The PDK used here is IHP SG13G2 with a modified .lib file: the timing, capacitance and power values were changed, while the .lef, .gds and wire RC files are unchanged. All results below are for the modified .lib, and differ from what the original PDK gives.

### config.mk
export PLATFORM = ihp-sg13g2
export DESIGN_NAME = adc_pixel_capture
export DESIGN_NICKNAME = d
export VERILOG_FILES = /design/src/rtl/adc_pixel_capture.sv
export SDC_FILE = /design/constraint.sdc
export NUM_CORES = 1
export LEC_CHECK = 0
export ABC_CLOCK_PERIOD_IN_PS = 2550
export BUFFER_PORTS_ARGS = -buffer_cell sg13g2_buf_4
export CORE_MARGIN = 20
export CORE_UTILIZATION = 50
export DETAILED_ROUTE_END_ITERATION = 16
export GPL_TIMING_DRIVEN = 0
export LIB_FILES = /design/modified/sg13g2_stdcell_typ_1p20V_25C.lib
export PLACE_DENSITY = 0.69
export SYNTH_ARGS = -nofsm -noshare
export SYNTH_HDL_FRONTEND = slang
export SYNTH_SLANG_ARGS = --single-unit
### constraint.sdc
create_clock -name clk -period 2.55 [get_ports clk]
set_input_delay 0.1275 -clock clk [delete_from_list [all_inputs] [get_ports clk]]
set_output_delay 0.1275 -clock clk [all_outputs]
set_load 0.03 [all_outputs]
### src/rtl/adc_pixel_capture.sv
// ADC byte-pair capture: assembles 16-bit pixels from the AFE mux bus and streams them out via a small FIFO.
// Optional incrementing test pattern is compiled in when ADC_PIXEL_CAPTURE_TESTPAT_EN is defined.
module adc_pixel_capture #(
   parameter int SAMPLE_DLY   = 10,
   parameter int PIX_PER_LINE = 2048,
   parameter int FIFO_DEPTH   = 4
) (
   input  logic        clk,
   input  logic        rst,
   input  logic        adcclk,
   input  logic [7:0]  adc_data,
   input  logic        start,
   input  logic        test_mode,
   output logic        busy,
   output logic [15:0] pix_data,
   output logic        pix_valid,
   input  logic        pix_ready,
   output logic        line_done,
   output logic        overflow
);

   localparam int            AW       = (FIFO_DEPTH > 1) ? $clog2(FIFO_DEPTH) : 1;
   localparam logic [4:0]    TMR_LOAD = 5'(SAMPLE_DLY - 1);
   localparam logic [15:0]   LAST_PIX = 16'(PIX_PER_LINE - 1);
   localparam logic [AW:0]   FULL_CNT = (AW + 1)'(FIFO_DEPTH);

   typedef enum logic [1:0] {S_IDLE, S_SYNC, S_CAPT, S_DONE} state_t;

   state_t        state_q, state_d;
   logic          adcclk_q;
   logic          rise, fall;
   logic [4:0]    tmr_q;
   logic          tmr_run_q;
   logic          tmr_hi_q;
   logic          fire, hi_fire, lo_fire;
   logic [7:0]    hi_byte_q;
   logic [15:0]   pix_cnt_q;
   logic [15:0]   word;
   logic          wr_req, last_pix;

   logic [15:0]   mem_q [FIFO_DEPTH];
   logic [AW-1:0] wr_ptr_q, rd_ptr_q, wr_ptr_d, rd_ptr_d;
   logic [AW:0]   cnt_q, cnt_d, cnt_after_rd;
   logic [15:0]   pix_data_q, head_d;
   logic          overflow_q;
   logic          full, rd_en, wr_en;

   assign rise    = adcclk & ~adcclk_q;
   assign fall    = ~adcclk & adcclk_q;
   assign fire    = tmr_run_q && (tmr_q == 5'd0);
   assign hi_fire = fire & tmr_hi_q;
   assign lo_fire = fire & ~tmr_hi_q;

   // Any edge restarts the timer; the edge type decides which byte the fire samples.
   always_ff @(posedge clk) begin
      if (rst) begin
         adcclk_q  <= 1'b0;
         tmr_q     <= 5'd0;
         tmr_run_q <= 1'b0;
         tmr_hi_q  <= 1'b0;
         hi_byte_q <= 8'd0;
      end else begin
         adcclk_q <= adcclk;
         if (rise || fall) begin
            tmr_q     <= TMR_LOAD;
            tmr_run_q <= 1'b1;
            tmr_hi_q  <= rise;
         end else if (fire) begin
            tmr_run_q <= 1'b0;
         end else if (tmr_run_q) begin
            tmr_q <= tmr_q - 5'd1;
         end
         if (hi_fire) begin
            hi_byte_q <= adc_data;
         end
      end
   end

   assign wr_req   = (state_q == S_CAPT) && lo_fire;
   assign last_pix = wr_req && (pix_cnt_q == LAST_PIX);

`ifdef ADC_PIXEL_CAPTURE_TESTPAT_EN
   logic [15:0] pat_q;

   always_ff @(posedge clk) begin
      if (rst || state_q == S_IDLE) begin
         pat_q <= 16'd0;
      end else if (wr_req) begin
         pat_q <= pat_q + 16'd1;
      end
   end

   assign word = test_mode ? pat_q : {hi_byte_q, adc_data};
`else
   logic unused_test_mode;
   assign unused_test_mode = test_mode;
   assign word = {hi_byte_q, adc_data};
`endif

   always_ff @(posedge clk) begin
      if (rst) begin
         state_q <= S_IDLE;
      end else begin
         state_q <= state_d;
      end
   end

   // Entering CAPT only on a rise guarantees every low byte has a high byte from its own period.
   always_comb begin
      state_d = state_q;
      case (state_q)
         S_IDLE:  if (start) state_d = S_SYNC;
         S_SYNC:  if (rise) state_d = S_CAPT;
         S_CAPT:  if (last_pix) state_d = S_DONE;
         S_DONE:  state_d = S_IDLE;
         default: state_d = S_IDLE;
      endcase
   end

   always_comb begin
      busy      = 1'b0;
      line_done = 1'b0;
      case (state_q)
         S_SYNC:  busy = 1'b1;
         S_CAPT:  busy = 1'b1;
         S_DONE:  line_done = 1'b1;
         default: ;
      endcase
   end

   always_ff @(posedge clk) begin
      if (rst) begin
         pix_cnt_q <= 16'd0;
      end else if (last_pix) begin
         pix_cnt_q <= 16'd0;
      end else if (wr_req) begin
         pix_cnt_q <= pix_cnt_q + 16'd1;
      end
   end

   assign full  = (cnt_q == FULL_CNT);
   assign rd_en = pix_valid && pix_ready;
   assign wr_en = wr_req && (!full || rd_en);

   always_comb begin
      wr_ptr_d     = wr_ptr_q + AW'(wr_en);
      rd_ptr_d     = rd_ptr_q + AW'(rd_en);
      cnt_after_rd = cnt_q - (AW + 1)'(rd_en);
      cnt_d        = cnt_after_rd + (AW + 1)'(wr_en);
      // A word written into an (effectively) empty FIFO becomes the head directly.
      if (wr_en && cnt_after_rd == '0) begin
         head_d = word;
      end else begin
         head_d = mem_q[rd_ptr_d];
      end
   end

   always_ff @(posedge clk) begin
      if (wr_en) begin
         mem_q[wr_ptr_q] <= word;
      end
   end

   always_ff @(posedge clk) begin
      if (rst) begin
         wr_ptr_q   <= '0;
         rd_ptr_q   <= '0;
         cnt_q      <= '0;
         pix_data_q <= 16'd0;
         overflow_q <= 1'b0;
      end else begin
         wr_ptr_q <= wr_ptr_d;
         rd_ptr_q <= rd_ptr_d;
         cnt_q    <= cnt_d;
         if (cnt_d != '0) begin
            pix_data_q <= head_d;
         end
         if (wr_req && full && !rd_en) begin
            overflow_q <= 1'b1;
         end
      end
   end

   assign pix_valid = (cnt_q != '0);
   assign pix_data  = pix_data_q;
   assign overflow  = overflow_q;

endmodule

### ihp-sg13g2_excerpts/config.mk
# From ihp-sg13g2/config.mk (excerpt)
# A value set with ?= is a default, which the design's own settings replace.
export DONT_USE_CELLS += \
sg13g2_lgcp_1 \
sg13g2_sighold \
sg13g2_slgcp_1 \
sg13g2_dfrbp_2
export MIN_ROUTING_LAYER    ?= Metal2
export MAX_ROUTING_LAYER    ?= Metal5
### ihp-sg13g2_excerpts/tech.lef
# From ihp-sg13g2/lef/sg13g2_tech.lef (excerpt)
LAYER Metal1
  TYPE ROUTING ;
  DIRECTION HORIZONTAL ;
  PITCH 0.42 ;
  WIDTH 0.16 ;
END Metal1
LAYER Metal2
  TYPE ROUTING ;
  DIRECTION VERTICAL ;
  PITCH 0.48 ;
  WIDTH 0.20 ;
END Metal2
LAYER Metal3
  TYPE ROUTING ;
  DIRECTION HORIZONTAL ;
  PITCH 0.42 ;
  WIDTH 0.20 ;
END Metal3
LAYER Metal4
  TYPE ROUTING ;
  DIRECTION VERTICAL ;
  PITCH 0.48 ;
  WIDTH 0.20 ;
END Metal4
LAYER Metal5
  TYPE ROUTING ;
  DIRECTION HORIZONTAL ;
  PITCH 0.42 ;
  WIDTH 0.20 ;
END Metal5
# From ihp-sg13g2/lef/sg13g2_stdcell.lef (excerpt)
SITE CoreSite
  CLASS CORE ;
  SIZE 0.48 BY 3.78 ;
END CoreSite
### ihp-sg13g2_excerpts/setRC.tcl
# From ihp-sg13g2/setRC.tcl (excerpt)
# Resistance in kohm and capacitance in pF, per um of wire. Final timing uses extracted values instead.
set_layer_rc -layer Metal2 -resistance 2.53519E-03 -capacitance 1.69121E-04
set_layer_rc -layer Metal3 -resistance 1.54329E-03 -capacitance 1.82832E-04
set_layer_rc -layer Metal4 -resistance 6.31424E-04 -capacitance 1.66454E-04
set_layer_rc -layer Metal5 -resistance 6.84051E-04 -capacitance 8.57431E-05
set_wire_rc -signal -resistance 2.07259E-03 -capacitance 1.73072E-04
set_wire_rc -clock -resistance 2.48603E-03 -capacitance 1.44812E-04
### ihp-sg13g2_excerpts/modified/cells.lib
/* modified .lib: these are not the original PDK's values */
/* Excerpt of the modified library that the flow read. Cells: for some kinds of gate, the type with
   the most instances after synthesis of run 1. It also covers part of the worst setup path after
   layout of run 1. Delay tables are given for some arcs of that path, cut to the rows and columns
   near its slews and loads. Of an arc's conditions, only those that set its delay on the path are
   kept. Further tables are examples, with their first few index points only. Other cells,
   attributes and tables are omitted. */
/* /design/modified/sg13g2_stdcell_typ_1p20V_25C.lib (modified) */
library (sg13g2_stdcell_typ_1p20V_25C) {
  delay_model : table_lookup;
  capacitive_load_unit (1,pf);
  leakage_power_unit : "1pW";
  time_unit : "1ns";
  voltage_unit : "1V";
  nom_voltage : 1.2;
  power_lut_template (POWER_7x7ds1) {
    variable_1 : input_transition_time;
    variable_2 : total_output_net_capacitance;
  }
  lu_table_template (TIMING_DELAY_7x7ds1) {
    variable_1 : input_net_transition;
    variable_2 : total_output_net_capacitance;
  }
  power_lut_template (passive_POWER_7x1ds1) {
    variable_1 : input_transition_time;
  }
  cell (sg13g2_a21oi_1) {
    area : 9.072;
    cell_leakage_power : 96.1607;
    pin (Y) {
      direction : "output";
      function : "!((A1*A2)+B1)";
      timing () {
        related_pin : "A1";
        timing_sense : negative_unate;
        timing_type : combinational;
        cell_rise (TIMING_DELAY_7x7ds1) {
          index_1 ("0.0186, 0.0966");
          index_2 ("0.001, 0.0234, 0.039");
          values ( \
            "0.0581686, 0.221592, 0.333233", \
            "0.0900833, 0.261841, 0.374008" \
          );
        }
      }
    }
    pin (A1) {
      direction : "input";
      capacitance : 0.00331531;
    }
    pin (A2) {
      direction : "input";
      capacitance : 0.00335444;
    }
    pin (B1) {
      direction : "input";
      capacitance : 0.00316612;
    }
  }
  cell (sg13g2_and2_1) {
    area : 9.072;
    cell_leakage_power : 134.858;
    pin (X) {
      direction : "output";
      function : "(A*B)";
      timing () {
        related_pin : "A";
        timing_sense : positive_unate;
        timing_type : combinational;
        cell_rise (TIMING_DELAY_7x7ds1) {
          index_1 ("0.0186, 0.0966, 0.174");
          index_2 ("0.001, 0.0234, 0.039");
          values ( \
            "0.0649715, 0.13238, 0.175209", \
            "0.0965175, 0.16488, 0.207635", \
            "0.117219, 0.186391, 0.229367" \
          );
        }
      }
    }
    pin (A) {
      direction : "input";
      capacitance : 0.00282224;
    }
    pin (B) {
      direction : "input";
      capacitance : 0.00281509;
    }
  }
  cell (sg13g2_buf_1) {
    area : 7.2576;
    cell_leakage_power : 80.5314;
    pin (X) {
      direction : "output";
      function : "A";
    }
    pin (A) {
      direction : "input";
      capacitance : 0.00187861;
    }
  }
  cell (sg13g2_buf_2) {
    area : 9.072;
    pin (X) {
      direction : "output";
      function : "A";
      timing () {
        related_pin : "A";
        timing_sense : positive_unate;
        timing_type : combinational;
        cell_fall (TIMING_DELAY_7x7ds1) {
          index_1 ("0.0186, 0.0966, 0.174");
          index_2 ("0.001, 0.0468, 0.078");
          values ( \
            "0.0634896, 0.127471, 0.164014", \
            "0.101222, 0.166555, 0.203187", \
            "0.126029, 0.193343, 0.230134" \
          );
        }
      }
    }
    pin (A) {
      direction : "input";
      capacitance : 0.00217399;
    }
  }
  cell (sg13g2_dfrbpq_1) {
    area : 48.9888;
    cell_leakage_power : 525.831;
    pin (Q) {
      direction : "output";
      function : "IQ";
      timing () {
        related_pin : "CLK";
        timing_sense : non_unate;
        timing_type : rising_edge;
        cell_fall (TIMING_DELAY_7x7ds1) {
          index_1 ("0.0186, 0.0966");
          index_2 ("0.001, 0.0234, 0.039");
          values ( \
            "0.189771, 0.257215, 0.299789", \
            "0.23603, 0.303629, 0.346372" \
          );
        }
      }
    }
    pin (CLK) {
      direction : "input";
      capacitance : 0.00290816;
      internal_power () {
        rise_power (passive_POWER_7x1ds1) {
          index_1 ("0.0186, 0.0966");
          values ( \
            "0.00640714, 0.00618309" \
          );
        }
      }
    }
    pin (D) {
      direction : "input";
      capacitance : 0.0014906;
    }
    pin (RESET_B) {
      direction : "input";
      capacitance : 0.00534099;
    }
    ff (IQ,IQN) {
      clear : "RESET_B'";
      clocked_on : "CLK";
      next_state : "D";
    }
  }
  cell (sg13g2_inv_1) {
    area : 5.4432;
    cell_leakage_power : 45.9923;
    pin (Y) {
      direction : "output";
      function : "!(A)";
      timing () {
        related_pin : "A";
        timing_sense : negative_unate;
        timing_type : combinational;
        cell_rise (TIMING_DELAY_7x7ds1) {
          index_1 ("0.0186, 0.0966, 0.174");
          index_2 ("0.001, 0.0234, 0.039");
          values ( \
            "0.0203591, 0.0840479, 0.126856", \
            "0.0394351, 0.126105, 0.170619", \
            "0.0489647, 0.15942, 0.209125" \
          );
        }
      }
    }
    pin (A) {
      direction : "input";
      capacitance : 0.00212191;
    }
  }
  cell (sg13g2_mux2_1) {
    area : 18.144;
    cell_leakage_power : 280.826;
    pin (X) {
      direction : "output";
      function : "(!S*A0)+(S*A1)";
      timing () {
        related_pin : "S";
        timing_sense : negative_unate;
        timing_type : combinational;
        when : "(A0 * !A1)";
        cell_rise (TIMING_DELAY_7x7ds1) {
          index_1 ("0.0966, 0.174, 0.3294");
          index_2 ("0.001, 0.0234");
          values ( \
            "0.259022, 0.379684", \
            "0.295057, 0.415674", \
            "0.346204, 0.466932" \
          );
        }
      }
      internal_power () {
        related_pin : "S";
        rise_power (POWER_7x7ds1) {
          index_1 ("0.0186, 0.0966, 0.174");
          index_2 ("0.001, 0.0234");
          values ( \
            "0.00553683, 0.005769", \
            "0.00548111, 0.00570151", \
            "0.00546208, 0.00563929" \
          );
        }
      }
    }
    pin (A0) {
      direction : "input";
      capacitance : 0.0025303;
    }
    pin (A1) {
      direction : "input";
      capacitance : 0.002625;
    }
    pin (S) {
      direction : "input";
      capacitance : 0.00459578;
    }
  }
  cell (sg13g2_nand3_1) {
    area : 9.072;
    cell_leakage_power : 95.0314;
    pin (Y) {
      direction : "output";
      function : "!(A*B*C)";
      internal_power () {
        related_pin : "C";
        rise_power (POWER_7x7ds1) {
          index_1 ("0.0186, 0.0966");
          index_2 ("0.001, 0.0234");
          values ( \
            "0.00132717, 0.0013339", \
            "0.00120736, 0.00127369" \
          );
        }
      }
    }
    pin (A) {
      direction : "input";
      capacitance : 0.00282217;
    }
    pin (B) {
      direction : "input";
      capacitance : 0.0029493;
    }
    pin (C) {
      direction : "input";
      capacitance : 0.00291959;
    }
  }
  cell (sg13g2_nand3b_1) {
    area : 12.7008;
    pin (Y) {
      direction : "output";
      function : "!(!A_N*B*C)";
      timing () {
        related_pin : "C";
        timing_sense : negative_unate;
        timing_type : combinational;
        cell_fall (TIMING_DELAY_7x7ds1) {
          index_1 ("0.0186, 0.0966, 0.174");
          index_2 ("0.001, 0.0234");
          values ( \
            "0.0692699, 0.225758", \
            "0.098005, 0.260994", \
            "0.11722, 0.290982" \
          );
        }
      }
    }
    pin (A_N) {
      direction : "input";
      capacitance : 0.00217811;
    }
    pin (B) {
      direction : "input";
      capacitance : 0.00291363;
    }
    pin (C) {
      direction : "input";
      capacitance : 0.00293004;
    }
  }
  cell (sg13g2_nor2_1) {
    area : 7.2576;
    cell_leakage_power : 63.8511;
    pin (Y) {
      direction : "output";
      function : "!(A+B)";
    }
    pin (A) {
      direction : "input";
      capacitance : 0.00307109;
    }
    pin (B) {
      direction : "input";
      capacitance : 0.00294825;
    }
  }
  cell (sg13g2_nor3_2) {
    area : 16.3296;
    pin (Y) {
      direction : "output";
      function : "!(A+B+C)";
      timing () {
        related_pin : "A";
        timing_sense : negative_unate;
        timing_type : combinational;
        cell_rise (TIMING_DELAY_7x7ds1) {
          index_1 ("0.0186, 0.0966");
          index_2 ("0.001, 0.0468");
          values ( \
            "0.119393, 0.469417", \
            "0.162263, 0.516199" \
          );
        }
      }
    }
    pin (A) {
      direction : "input";
      capacitance : 0.00581729;
    }
    pin (B) {
      direction : "input";
      capacitance : 0.00580932;
    }
    pin (C) {
      direction : "input";
      capacitance : 0.00562757;
    }
  }
  cell (sg13g2_o21ai_1) {
    area : 9.072;
    cell_leakage_power : 150.702;
    pin (Y) {
      direction : "output";
      function : "!((A1+A2)*B1)";
      timing () {
        related_pin : "A1";
        timing_sense : negative_unate;
        timing_type : combinational;
        cell_rise (TIMING_DELAY_7x7ds1) {
          index_1 ("0.0186, 0.0966, 0.174");
          index_2 ("0.001, 0.0234");
          values ( \
            "0.111625, 0.373457", \
            "0.159232, 0.427573", \
            "0.190186, 0.473888" \
          );
        }
      }
    }
    pin (A1) {
      direction : "input";
      capacitance : 0.00330412;
    }
    pin (A2) {
      direction : "input";
      capacitance : 0.00327379;
    }
    pin (B1) {
      direction : "input";
      capacitance : 0.00314544;
    }
  }
  cell (sg13g2_or2_1) {
    area : 9.072;
    cell_leakage_power : 113.746;
    pin (X) {
      direction : "output";
      function : "(A+B)";
    }
    pin (A) {
      direction : "input";
      capacitance : 0.00182687;
    }
    pin (B) {
      direction : "input";
      capacitance : 0.00169987;
    }
  }
  cell (sg13g2_or3_1) {
    area : 12.7008;
    pin (X) {
      direction : "output";
      function : "(A+B+C)";
      timing () {
        related_pin : "A";
        timing_sense : positive_unate;
        timing_type : combinational;
        cell_fall (TIMING_DELAY_7x7ds1) {
          index_1 ("0.0186, 0.0966");
          index_2 ("0.001, 0.0234");
          values ( \
            "0.230029, 0.359683", \
            "0.276753, 0.406675" \
          );
        }
      }
    }
    pin (A) {
      direction : "input";
      capacitance : 0.00191973;
    }
    pin (B) {
      direction : "input";
      capacitance : 0.00187045;
    }
    pin (C) {
      direction : "input";
      capacitance : 0.00177828;
    }
  }
  cell (sg13g2_tiehi) {
    area : 7.2576;
    cell_leakage_power : 77.2279;
    pin (L_HI) {
      direction : "output";
      function : "1";
    }
  }
  cell (sg13g2_xor2_1) {
    area : 14.5152;
    cell_leakage_power : 195.906;
    pin (X) {
      direction : "output";
      function : "(A^B)";
      timing () {
        related_pin : "A";
        timing_sense : non_unate;
        timing_type : combinational;
        cell_rise (TIMING_DELAY_7x7ds1) {
          index_1 ("0.0186, 0.0966");
          index_2 ("0.001, 0.0234, 0.039");
          values ( \
            "0.0927874, 0.301254, 0.444032", \
            "0.137997, 0.353552, 0.496795" \
          );
        }
      }
    }
    pin (A) {
      direction : "input";
      capacitance : 0.00453876;
    }
    pin (B) {
      direction : "input";
      capacitance : 0.00405713;
    }
  }
}
Results with the modified .lib:
Use of the excerpt's cells after synthesis of run 1

Instances and area:

| library cell     | number | area of all instances (um^2) |
|---|---|---|
| dfrbpq_1         | 122    | 5976.6 |
| mux2_1           | 80     | 1451.5 |
| nand3_1          | 67     | 607.8 |
| buf_1            | 66     | 479.0 |
| o21ai_1          | 57     | 517.1 |
| a21oi_1          | 46     | 417.3 |
| nand3b_1         | 32     | 406.4 |
| nor2_1           | 31     | 225.0 |
| inv_1            | 27     | 147.0 |
| xor2_1           | 12     | 174.2 |
| and2_1           | 6      | 54.4 |
| buf_2            | 5      | 45.4 |
| or2_1            | 5      | 45.4 |
| nor3_2           | 4      | 65.3 |
| or3_1            | 4      | 50.8 |
| tiehi            | 1      | 7.3 |
| other types (20) | 149    | 1769.0 |
| all cells        | 714    | 12439.5 |

Cell delays on the worst setup path of the routed design of run 1

Extracted parasitics: loads include the wires, and delays are computed at the effective capacitance, not at the whole load.

Path kind: reg2reg
Launch clock arrival: 0.3571 ns

Arc by arc:

| library cell | pins     | edges        | wire delay to the input (ns) | input slew (ns) | fanout | output load (pF) | cell delay (ns) | arrival at the output (ns) |
|---|---|---|---|---|---|---|---|---|
| dfrbpq_1     | CLK -> Q | rise -> fall | 0.0000                       | 0.0231          | 3      | 0.0124           | 0.2267          | 0.5838 |
| or3_1        | A -> X   | fall -> fall | 0.0001                       | 0.0570          | 1      | 0.0034           | 0.2669          | 0.8508 |
| buf_4        | A -> X   | fall -> fall | 0.0000                       | 0.0607          | 4      | 0.0169           | 0.0974          | 0.9482 |
| or3_1        | C -> X   | fall -> fall | 0.0002                       | 0.0296          | 1      | 0.0049           | 0.2245          | 1.1729 |
| buf_4        | A -> X   | fall -> fall | 0.0000                       | 0.0674          | 2      | 0.0082           | 0.0945          | 1.2675 |
| buf_2        | A -> X   | fall -> fall | 0.0001                       | 0.0241          | 8      | 0.0452           | 0.1276          | 1.3951 |
| nor3_2       | A -> Y   | fall -> rise | 0.0008                       | 0.0847          | 3      | 0.0146           | 0.2604          | 1.6563 |
| buf_2        | A -> X   | rise -> rise | 0.0002                       | 0.2422          | 3      | 0.0122           | 0.1574          | 1.8140 |
| nand3b_1     | C -> Y   | rise -> fall | 0.0000                       | 0.0460          | 1      | 0.0042           | 0.1020          | 1.9161 |
| buf_4        | A -> X   | fall -> fall | 0.0000                       | 0.0796          | 7      | 0.0641           | 0.1397          | 2.0558 |
| buf_8        | A -> X   | fall -> fall | 0.0006                       | 0.0668          | 3      | 0.0220           | 0.0972          | 2.1535 |
| buf_2        | A -> X   | fall -> fall | 0.0001                       | 0.0260          | 8      | 0.0603           | 0.1462          | 2.2998 |
| mux2_1       | S -> X   | fall -> rise | 0.0010                       | 0.1050          | 1      | 0.0050           | 0.2847          | 2.5855 |

Arrival: 2.5856 ns
Data required time: 2.7516 ns
Path slack: 0.1660 ns

Results with the modified .lib:
==> impl_metrics.toml, run 1 <==
[placement]
place.gp.congestion = 0.504
dp_cells = 904
post-place-ws_ns = -0.0719
placed_area_um2 = 14000
numPortBuffers = 22
dp_hpwl_mm = 19.0

[clock_tree]
cts_buffers = 49
cts_max_level = 5
cts_tree = "done"
cts_sinks = 122
clkTransAtPathRegs_ns = 0.03
insertion_delay_ns = 0.36
cts_root_buf = "buf_8"
max-clock-path-buffers = 3

[pwr]
clkPwrFrac_pct = 60.2
p_total_mw = 4.37
power.internal_mw = 3.53
ir_worst_vdd_v = 0.00502
switchingPower_mw = 0.841
power.share.sequential_pct = 35.7
combPwrFrac_pct = 4.1
p_per_area_nw_per_um2 = 279
switching_share_pct = 19.2
leakage_nw = 784

[synthesis]
mappedNetlistArea_um2 = 12400
synth_area_leader_cell = "dfrbpq_1"
yosysTopAreaCellShare_pct = 48.0
yosysMostFrequentCell = "dfrbpq_1"
seq_area_frac_synth_pct = 48.0
synth_common_cells = "dfrbpq_1 (122), mux2_1 (80), nand3_1 (67), buf_1 (66), o21ai_1 (57)"
ys.flop_type = "dfrbpq_1"
yosys_warnings = 1
synth_cell_types = 36
syn_inst = 714
avgSynthCellArea_um2 = 17.4
synth.area.top_cells = "dfrbpq_1 (48%), mux2_1 (12%), nand3_1 (4.9%)"
ys_ff_latch = 122

[die]
die_h_um = 198
initial_core_util_pct = 51.0
n_tap_cell = 0
die-area_um2 = 39100
ioPinCount = 34
die_x_um = 198
core_um2 = 24400
num_rows = 41

[timing]
min_period_ns = 2.38
finClkSkew_ns = 0.00870
max_freq_mhz = 419
rsz0062_at_grt = "false"
drv_fanout = 1
tightest_slew_ns = 0.564
fin_ws_ns = 0.166
setup_viol = 0
slew_violations = 0
slew_headroom_pct = 77.5
finalCritPeriodShare_pct = 93.5
hold_viol = 0
tns_ns = 0
hold_ws_ns = 0.0755

[global_routing]
grt_pass1_vias = 5946
grt_pass1_wl_mm = 39.2
grt_max_degree = 17
grt_antenna_before_repair = 0
grt_use_total_pct = 8.85
grt_overflow = 0

[detailed_routing]
drc = 0
wl_per_cell_um = 26.1
dr_total_vias = 5882
wirelength_mm = 25.4
antenna_left = 0
avgViaCountPerCell = 6.06
dr.pass1.iters = 5
dr.first_iter.drc_count = 396

[worst_hold_path]
hold_end = "hi_byte_q[6]"
whs_path_depth = 3
holdCritStartpoint = "adc_data[6]"
hold_class = "input port to flop"

[cells_and_area]
drive_gt1_share_pct = 13.1
final_area_um2 = 15700
layout-area-overhead-vs-synth_pct = 26.1
num_antenna_cells = 0
fin_nets = 981
finish.utilization_pct = 64.3
fin_cells = 971

[outcome]
status = "finished, violations left"
violations = "max-fanout violations"

[critical_path]
critPathLaunchType = "flop"
r2r-start = "tmr_q[1]"
path_class = "flop to flop"
cp.arrival_ns = 2.59
cp_max_fo = 8
rrSetupSlack_ns = 0.17
worstPathRequired_ns = 2.75
r2r-end = "mem_q[2][9]"
cp-end-kind = "flop"
rr_worst_depth = 12

[run]
cap_violations = 0
registers in the layout, summed over array words and instances (netlist names):
name,count
state_q,2
mem_q,64
wr_ptr_q,2
tmr_run_q,1
adcclk_q,1
overflow,1
rd_ptr_q,2
pix_data,16
pix_cnt_q,16
hi_byte_q,8
tmr_q,5
tmr_hi_q,1
cnt_q,3
worst max-delay path: stages, from the launching register on:
cell,delay (ns)
dfrbpq_1,0.23
or3_1,0.27
buf_4,0.10
or3_1,0.22
buf_4,0.09
buf_2,0.13
nor3_2,0.26
buf_2,0.16
nand3b_1,0.10
buf_4,0.14
buf_8,0.10
buf_2,0.15
mux2_1,0.28
worst max-delay path by stage:
stage	depth (start not counted)	start	to	slack, ns
5_1_grt	12	tmr_q[1]	mem_q[2][5]	0.002
3_5_place_dp	9	tmr_q[1]	mem_q[0][10]	-0.07
2_1_floorplan	8	tmr_q[1]	pix_data[13]	0.65
4_1_cts	12	tmr_q[1]	mem_q[1][5]	0.01
3_3_place_gp	8	tmr_q[1]	mem_q[0][15]	0.29
6_report	12	tmr_q[1]	mem_q[2][9]	0.17
layout make-up:
type / count / area (um2)
fill: 1182 / 8710
timing repair buffer: 81 / 771
multi-input combinational: 479 / 5530
tie: 122 / 885
sequential: 122 / 5980
clock buffer: 55 / 1590
buffer: 85 / 782
inverter: 27 / 147
power groups by stage:
stage | Sequential [mW] | Clock [mW] | Combinational, mW
floorplan | 1.57 | 0 | 0.112
detailed placement | 1.57 | 0 | 0.168
global route | 1.56 | 2.76 | 0.198
global placement | 1.57 | 0 | 0.156
CTS | 1.56 | 2.66 | 0.173
finish | 1.56 | 2.63 | 0.179
what timing repair did:
item                       in CTS  in global routing
hold buffers                    1                  0
pin swaps                       4                  3
gates resized for setup         0                  6
hold endpoints to repair        1                  0
setup buffers                  10                  1
setup endpoints to repair      27                 36
layout by cell type (no fill, tap or decap), types with 33 or more instances in the layout:
| cell | synthesis | final |
|---|---|---|
| dfrbpq_1 | 122 | 122 |
| tiehi | 1 | 122 |
| buf_1 | 66 | 116 |
| mux2_1 | 80 | 80 |
| nand3_1 | 67 | 67 |
| o21ai_1 | 57 | 57 |
| a21oi_1 | 46 | 46 |
| buf_8 | 6 | 39 |
| buf_4 | 8 | 36 |
| nand2_1 | 33 | 33 |
cells by family after synthesis:
kind of cell    Yosys count  synth area share, %
other cells               1               0.0583
xor+xnor                 19                 2.22
flops                   122                 48.0
buf+inv                 112                 7.47
compound gates          137                 11.4
mux                      80                 11.7
simple gates            243                 19.1
per-layer routing:
metal	GRT usage (%)	wire [um]
Metal3	14.6	11700
Metal2	21.5	12600
Metal5	0	4
Metal4	0.0342	1150
(Power assumes the default switching activity.)
==> inputs of run 2 (changes only) <==
--- a/config.mk
+++ b/config.mk
@@ -7,12 +7,14 @@
 export LEC_CHECK = 0
 export ABC_CLOCK_PERIOD_IN_PS = 2550
 export BUFFER_PORTS_ARGS = -buffer_cell sg13g2_buf_4
-export CORE_MARGIN = 20
-export CORE_UTILIZATION = 50
+export CELL_PAD_IN_SITES_DETAIL_PLACEMENT = 1
+export CELL_PAD_IN_SITES_GLOBAL_PLACEMENT = 2
+export CORE_MARGIN = 22
+export CORE_UTILIZATION = 43
 export DETAILED_ROUTE_END_ITERATION = 16
 export GPL_TIMING_DRIVEN = 0
 export LIB_FILES = /design/modified/sg13g2_stdcell_typ_1p20V_25C.lib
-export PLACE_DENSITY = 0.69
+export PLACE_DENSITY = 0.83
 export SYNTH_ARGS = -nofsm -noshare
 export SYNTH_HDL_FRONTEND = slang
 export SYNTH_SLANG_ARGS = --single-unit
Results with the modified .lib:
==> impl_metrics.toml, run 2 (synthesis results as in run 1) <==
[critical_path]
cp_cell_sequence = "or3_1 -> buf_4 -> or3_1 -> buf_4 -> buf_4 -> nor3_2 -> buf_1 -> buf_1 -> buf_1 -> buf_1 -> buf_1 -> buf_1 -> buf_1 -> buf_1 -> buf_1 -> buf_1 -> buf_1 -> buf_1 -> buf_1 -> xnor2_1 -> nor2_1"
slowest_stage = "or3_1"
path_class = "flop to flop"
cpPeakStageDelay_ns = 0.25
critPathLaunchType = "flop"
cp.arrival_ns = 2.72
worstPathRequired_ns = 2.74
cp-end-kind = "flop"
cp.depth = 21
cp_max_fo = 8
path_buf_inv = 16
critPathMostFrequentCell = "buf_1"
path_delay_family = "buffers and inverters"
rr_worst_depth = 21

[timing]
rsz0062_at_grt = "true"
tns_ns = 0
min_period_ns = 2.54
finalCritPeriodShare_pct = 99.5
slew_headroom_pct = 79.4
tightest_slew_ns = 0.515
hold_viol = 0
fin_ws_ns = 0.0139
slew_violations = 0
finClkSkew_ns = 0.00851
max_freq_mhz = 394
setup_viol = 0
drv_fanout = 1
hold_ws_ns = 0.0827

[clock_tree]
max-clock-path-buffers = 3
cts_sinks = 122
insertion_delay_ns = 0.36
cts_root_buf = "buf_8"
cts_buffers = 49
cts_tree = "done"
clkTransAtPathRegs_ns = 0.03
cts_max_level = 5

[pwr]
leakage_nw = 946
p_per_area_nw_per_um2 = 277
ir_worst_vdd_v = 0.00857

[outcome]
violations = "max-fanout violations"
status = "finished, violations left"

[detailed_routing]
wl_per_cell_um = 29.7
avgViaCountPerCell = 5.94
dr.first_iter.drc_count = 313
wirelength_mm = 29.4
drc = 0
antenna_left = 0
dr.pass1.iters = 5
dr_total_vias = 5879

[run]
cap_violations = 0

[cells_and_area]
layout-area-overhead-vs-synth_pct = 27.5
largest_reg_flops = 64
num_antenna_cells = 0
fill_cells = 1875
top_register = "mem_q"
mostFrequentLayoutCell = "buf_1"
fin_nets = 1000
mostFrequentLayoutCells = "buf_1 (133), tiehi (122), dfrbpq_1 (119)"
drive_gt1_share_pct = 13.3

[die]
die_x_um = 214
ioPinCount = 34
initial_core_util_pct = 44.0
n_tap_cell = 0
die-area_um2 = 45800
die_h_um = 214
num_rows = 44
core_um2 = 28300

[placement]
numPortBuffers = 22
post-place-ws_ns = -0.146
dp_hpwl_mm = 22.1
place.gp.congestion = 0.480

[global_routing]
grt_overflow = 0
grt_pass1_vias = 6361
grt_max_degree = 17
grt_use_total_pct = 8.82
grt_antenna_before_repair = 0
grt_pass1_wl_mm = 45.1

[worst_hold_path]
whs_path_depth = 3
hold_class = "input port to flop"
run 2: layer usage:
layer / routed length [um] / part of all wire, % / GRT usage (%) / vias to the layer above
Metal5: 5 / 0.017 / 0 / -
Metal4: 808 / 2.7 / 0.0980 / 2
Metal2: 14700 / 50 / 20.7 / 2689
Metal3: 13800 / 47 / 15.1 / 134
Metal1: - / - / - / 3054
run 2: metrics by stage:
| step | util [%] | instance area [um2] | cells | power [mW] |
|---|---|---|---|---|
| after floorplan | - | 13300 | 835 | 1.68 |
| after global placement | 48.3 | 13600 | 857 | 1.73 |
| after detailed placement | 49.5 | 14000 | 904 | 1.75 |
| after CTS | 55.8 | 15800 | 983 | 4.41 |
| after global routing | 56.1 | 15900 | 990 | 4.54 |
| final | 56.1 | 15900 | 990 | 4.40 |
run 2: worst paths after layout:
| check | endpoint | from | slack (ns) |
|---|---|---|---|
| min | hi_byte_q[5] | adc_data[5] | 0.08 |
| min reg2reg | pix_data[11] | pix_data[11] | 0.37 |
| max | wr_ptr_q[0] | tmr_q[1] | 0.01 |
| max reg2reg | wr_ptr_q[0] | tmr_q[1] | 0.01 |
run 2: layout make-up:
| cell class | instances | area [um2] | share of cell area (%) |
|---|---|---|---|
| Multi-Input combinational cell | 479 | 5540 | 34.9 |
| Timing Repair Buffer | 100 | 922 | 5.81 |
| Buffer | 85 | 793 | 5.00 |
| Sequential cell | 122 | 5980 | 37.7 |
| Inverter | 27 | 147 | 0.927 |
| Tie cell | 122 | 885 | 5.58 |
| Clock buffer | 55 | 1590 | 10.0 |
run 2: worst reg2reg max path, delay by kind of cell (launching register included):
family | cells | stage delay (ns)
buffers and inverters | 16 | 1.23
and+or+nand+nor | 4 | 0.76
DFF | 1 | 0.23
xor gates and xnor gates | 1 | 0.14
run 2: repair_timing:
item	in CTS	in global routing
hold buffers	1	0
endpoints found under the setup margin	40	30
setup buffers	23	7
pin swaps	5	4
gates resized for setup	4	10
hold endpoints to repair	1	0
run 2: report_power, final:
part	total (mW)	switching (mW)	internal, mW
combinational	0.186	0.128	0.0581
sequential	1.56	0.0226	1.54
clock	2.65	0.710	1.94
total	4.40	0.861	3.53
==> inputs of run 3 (changes only) <==
--- a/config.mk
+++ b/config.mk
@@ -7,14 +7,12 @@
 export LEC_CHECK = 0
 export ABC_CLOCK_PERIOD_IN_PS = 2550
 export BUFFER_PORTS_ARGS = -buffer_cell sg13g2_buf_4
-export CELL_PAD_IN_SITES_DETAIL_PLACEMENT = 1
-export CELL_PAD_IN_SITES_GLOBAL_PLACEMENT = 2
 export CORE_MARGIN = 22
-export CORE_UTILIZATION = 43
+export CORE_UTILIZATION = 50
 export DETAILED_ROUTE_END_ITERATION = 16
 export GPL_TIMING_DRIVEN = 0
 export LIB_FILES = /design/modified/sg13g2_stdcell_typ_1p20V_25C.lib
-export PLACE_DENSITY = 0.83
+export PLACE_DENSITY = 0.69
 export SYNTH_ARGS = -nofsm -noshare
 export SYNTH_HDL_FRONTEND = slang
 export SYNTH_SLANG_ARGS = --single-unit
Results with the modified .lib:
==> impl_metrics.toml, run 3 (synthesis results as in run 1) <==
[pwr]
combPwrFrac_pct = 4.1
power.internal_mw = 3.53
p_per_area_nw_per_um2 = 279
switchingPower_mw = 0.848
clkPwrFrac_pct = 60.3
switching_share_pct = 19.4
power.share.sequential_pct = 35.6
leakage_nw = 779
ir_worst_vdd_v = 0.00695

[detailed_routing]
wl_metal4_mm = 1.23
antenna_left = 0
routed-wl-metal3_mm = 11.8
dr_total_vias = 5871
dr.first_iter.drc_count = 404
dr.pass1.iters = 5
drc = 0
wl_per_cell_um = 27.0
wirelength_mm = 26.2
avgViaCountPerCell = 6.05
wl_metal2_mm = 13.1

[timing]
fin_ws_ns = 0.189
rsz0062_at_grt = "false"
slew_headroom_pct = 79.2
drv_fanout = 1
hold_ws_ns = 0.0957
hold_viol = 0
tns_ns = 0
min_period_ns = 2.36
finalCritPeriodShare_pct = 92.6
tightest_slew_ns = 0.522
finClkSkew_ns = 0.00641
slew_violations = 0
max_freq_mhz = 423
setup_viol = 0

[clock_tree]
max-clock-path-buffers = 3
insertion_delay_ns = 0.36
clkTransAtPathRegs_ns = 0.02
cts_buffers = 49
cts_sinks = 122
cts_max_level = 5
cts_root_buf = "buf_8"
cts_tree = "done"

[global_routing]
grt_antenna_before_repair = 0
grt_pass1_vias = 5979
grt_overflow = 0
grt_pass1_wl_mm = 40.9
grt_use_total_pct = 8.65
grt_max_degree = 17

[placement]
place.gp.congestion = 0.503
numPortBuffers = 22
dp_cells = 904
dp_hpwl_mm = 19.6
post-place-ws_ns = -0.101

[outcome]
status = "finished, violations left"
violations = "max-fanout violations"

[critical_path]
r2r-end = "pix_data[6]"
cp.arrival_ns = 2.54
path_class = "flop to flop"
critPathLaunchType = "flop"
rrSetupSlack_ns = 0.19
worstPathRequired_ns = 2.73
cp-end-kind = "flop"
r2r-start = "tmr_q[3]"
rr_worst_depth = 11
cp_max_fo = 8

[cells_and_area]
top_register = "mem_q"
regArea_um2 = 5980
mostFrequentLayoutCells = "dfrbpq_1 (122), tiehi (122), buf_1 (115)"
layout-area-overhead-vs-synth_pct = 26.0
fin_cells = 970
largest_reg_flops = 64
fin_nets = 980
drive_gt1_share_pct = 13.0
fill_cells = 1226
num_antenna_cells = 0
multi_input_area_um2 = 5530
finish.utilization_pct = 64.2

[run]
cap_violations = 0

[worst_hold_path]
whs_path_depth = 3
hold_class = "input port to flop"
holdCritStartpoint = "adc_data[4]"
hold_end = "hi_byte_q[4]"

[die]
num_rows = 41
ioPinCount = 34
initial_core_util_pct = 51.0
die-area_um2 = 40700
n_tap_cell = 0
core_um2 = 24400
die_x_um = 202
die_h_um = 202
[run 3: cell types whose count changed in the layout (fill, tap and decap cells not counted), sizes merged]
cell	previous run	this run
buf	239	219
[run 3: final cells by class]
class                   instances  area share, %
plain buffers                  85           4.99
clock buffers                  55           10.2
inverters                      27          0.937
multi-input cells             479           35.3
flip-flops and latches        122           38.1
tie cells                     122           5.65
repair buffers                 80           4.87
[run 3: worst max path at each step]
stage / depth (start not counted) / startpoint / to
after floorplan: 8 / tmr_q[1] / pix_data[13]
after global placement: 8 / tmr_q[1] / mem_q[0][15]
after detailed placement: 10 / tmr_q[1] / pix_data[6]
after CTS: 12 / tmr_q[3] / mem_q[1][3]
after global routing: 10 / tmr_q[3] / pix_data[1]
final: 11 / tmr_q[3] / pix_data[6]
[run 3: stage by stage]
step / area (um2) / total power [mW]
floorplan: 13300 / 1.68
global placement: 13600 / 1.73
detailed placement: 14000 / 1.74
CTS: 15700 / 4.39
global route: 15700 / 4.52
finish: 15700 / 4.38
[run 3: critical path, cell delays in order, from the launching register on]
cell and delay, ns:
dfrbpq_1 0.24, or2_1 0.21, buf_1 0.11, or3_1 0.27, buf_4 0.10, buf_2 0.13
or4_1 0.38, buf_1 0.12, nand2_1 0.16, buf_2 0.15, buf_1 0.17, a221oi_1 0.15
[run 3: power by group through the flow]
stage	clock (mW)	combinational [mW]	sequential, mW
6_report	2.64	0.178	1.56
4_1_cts	2.66	0.173	1.56
5_1_grt	2.76	0.198	1.56
3_5_place_dp	0	0.168	1.57
2_1_floorplan	0	0.112	1.57
3_3_place_gp	0	0.156	1.57
[run 3: repair_timing]
| action | 4_1_cts | 5_1_grt |
|---|---|---|
| setup endpoints to repair | 26 | 40 |
| gates resized for setup | 0 | 6 |
| setup buffers | 10 | 0 |
| hold buffers | 1 | 0 |
| pin swaps | 4 | 2 |
| hold endpoints to repair | 1 | 0 |
[run 3: metal layers]
metal   vias to the layer above  track usage [%]  part of all wire (%)
Metal3                      222             14.2                    45
Metal2                     2630             21.0                    50
Metal1                     3014                -                     -
Metal5                        -           0.0506                  0.22
Metal4                        5           0.0860                   4.7
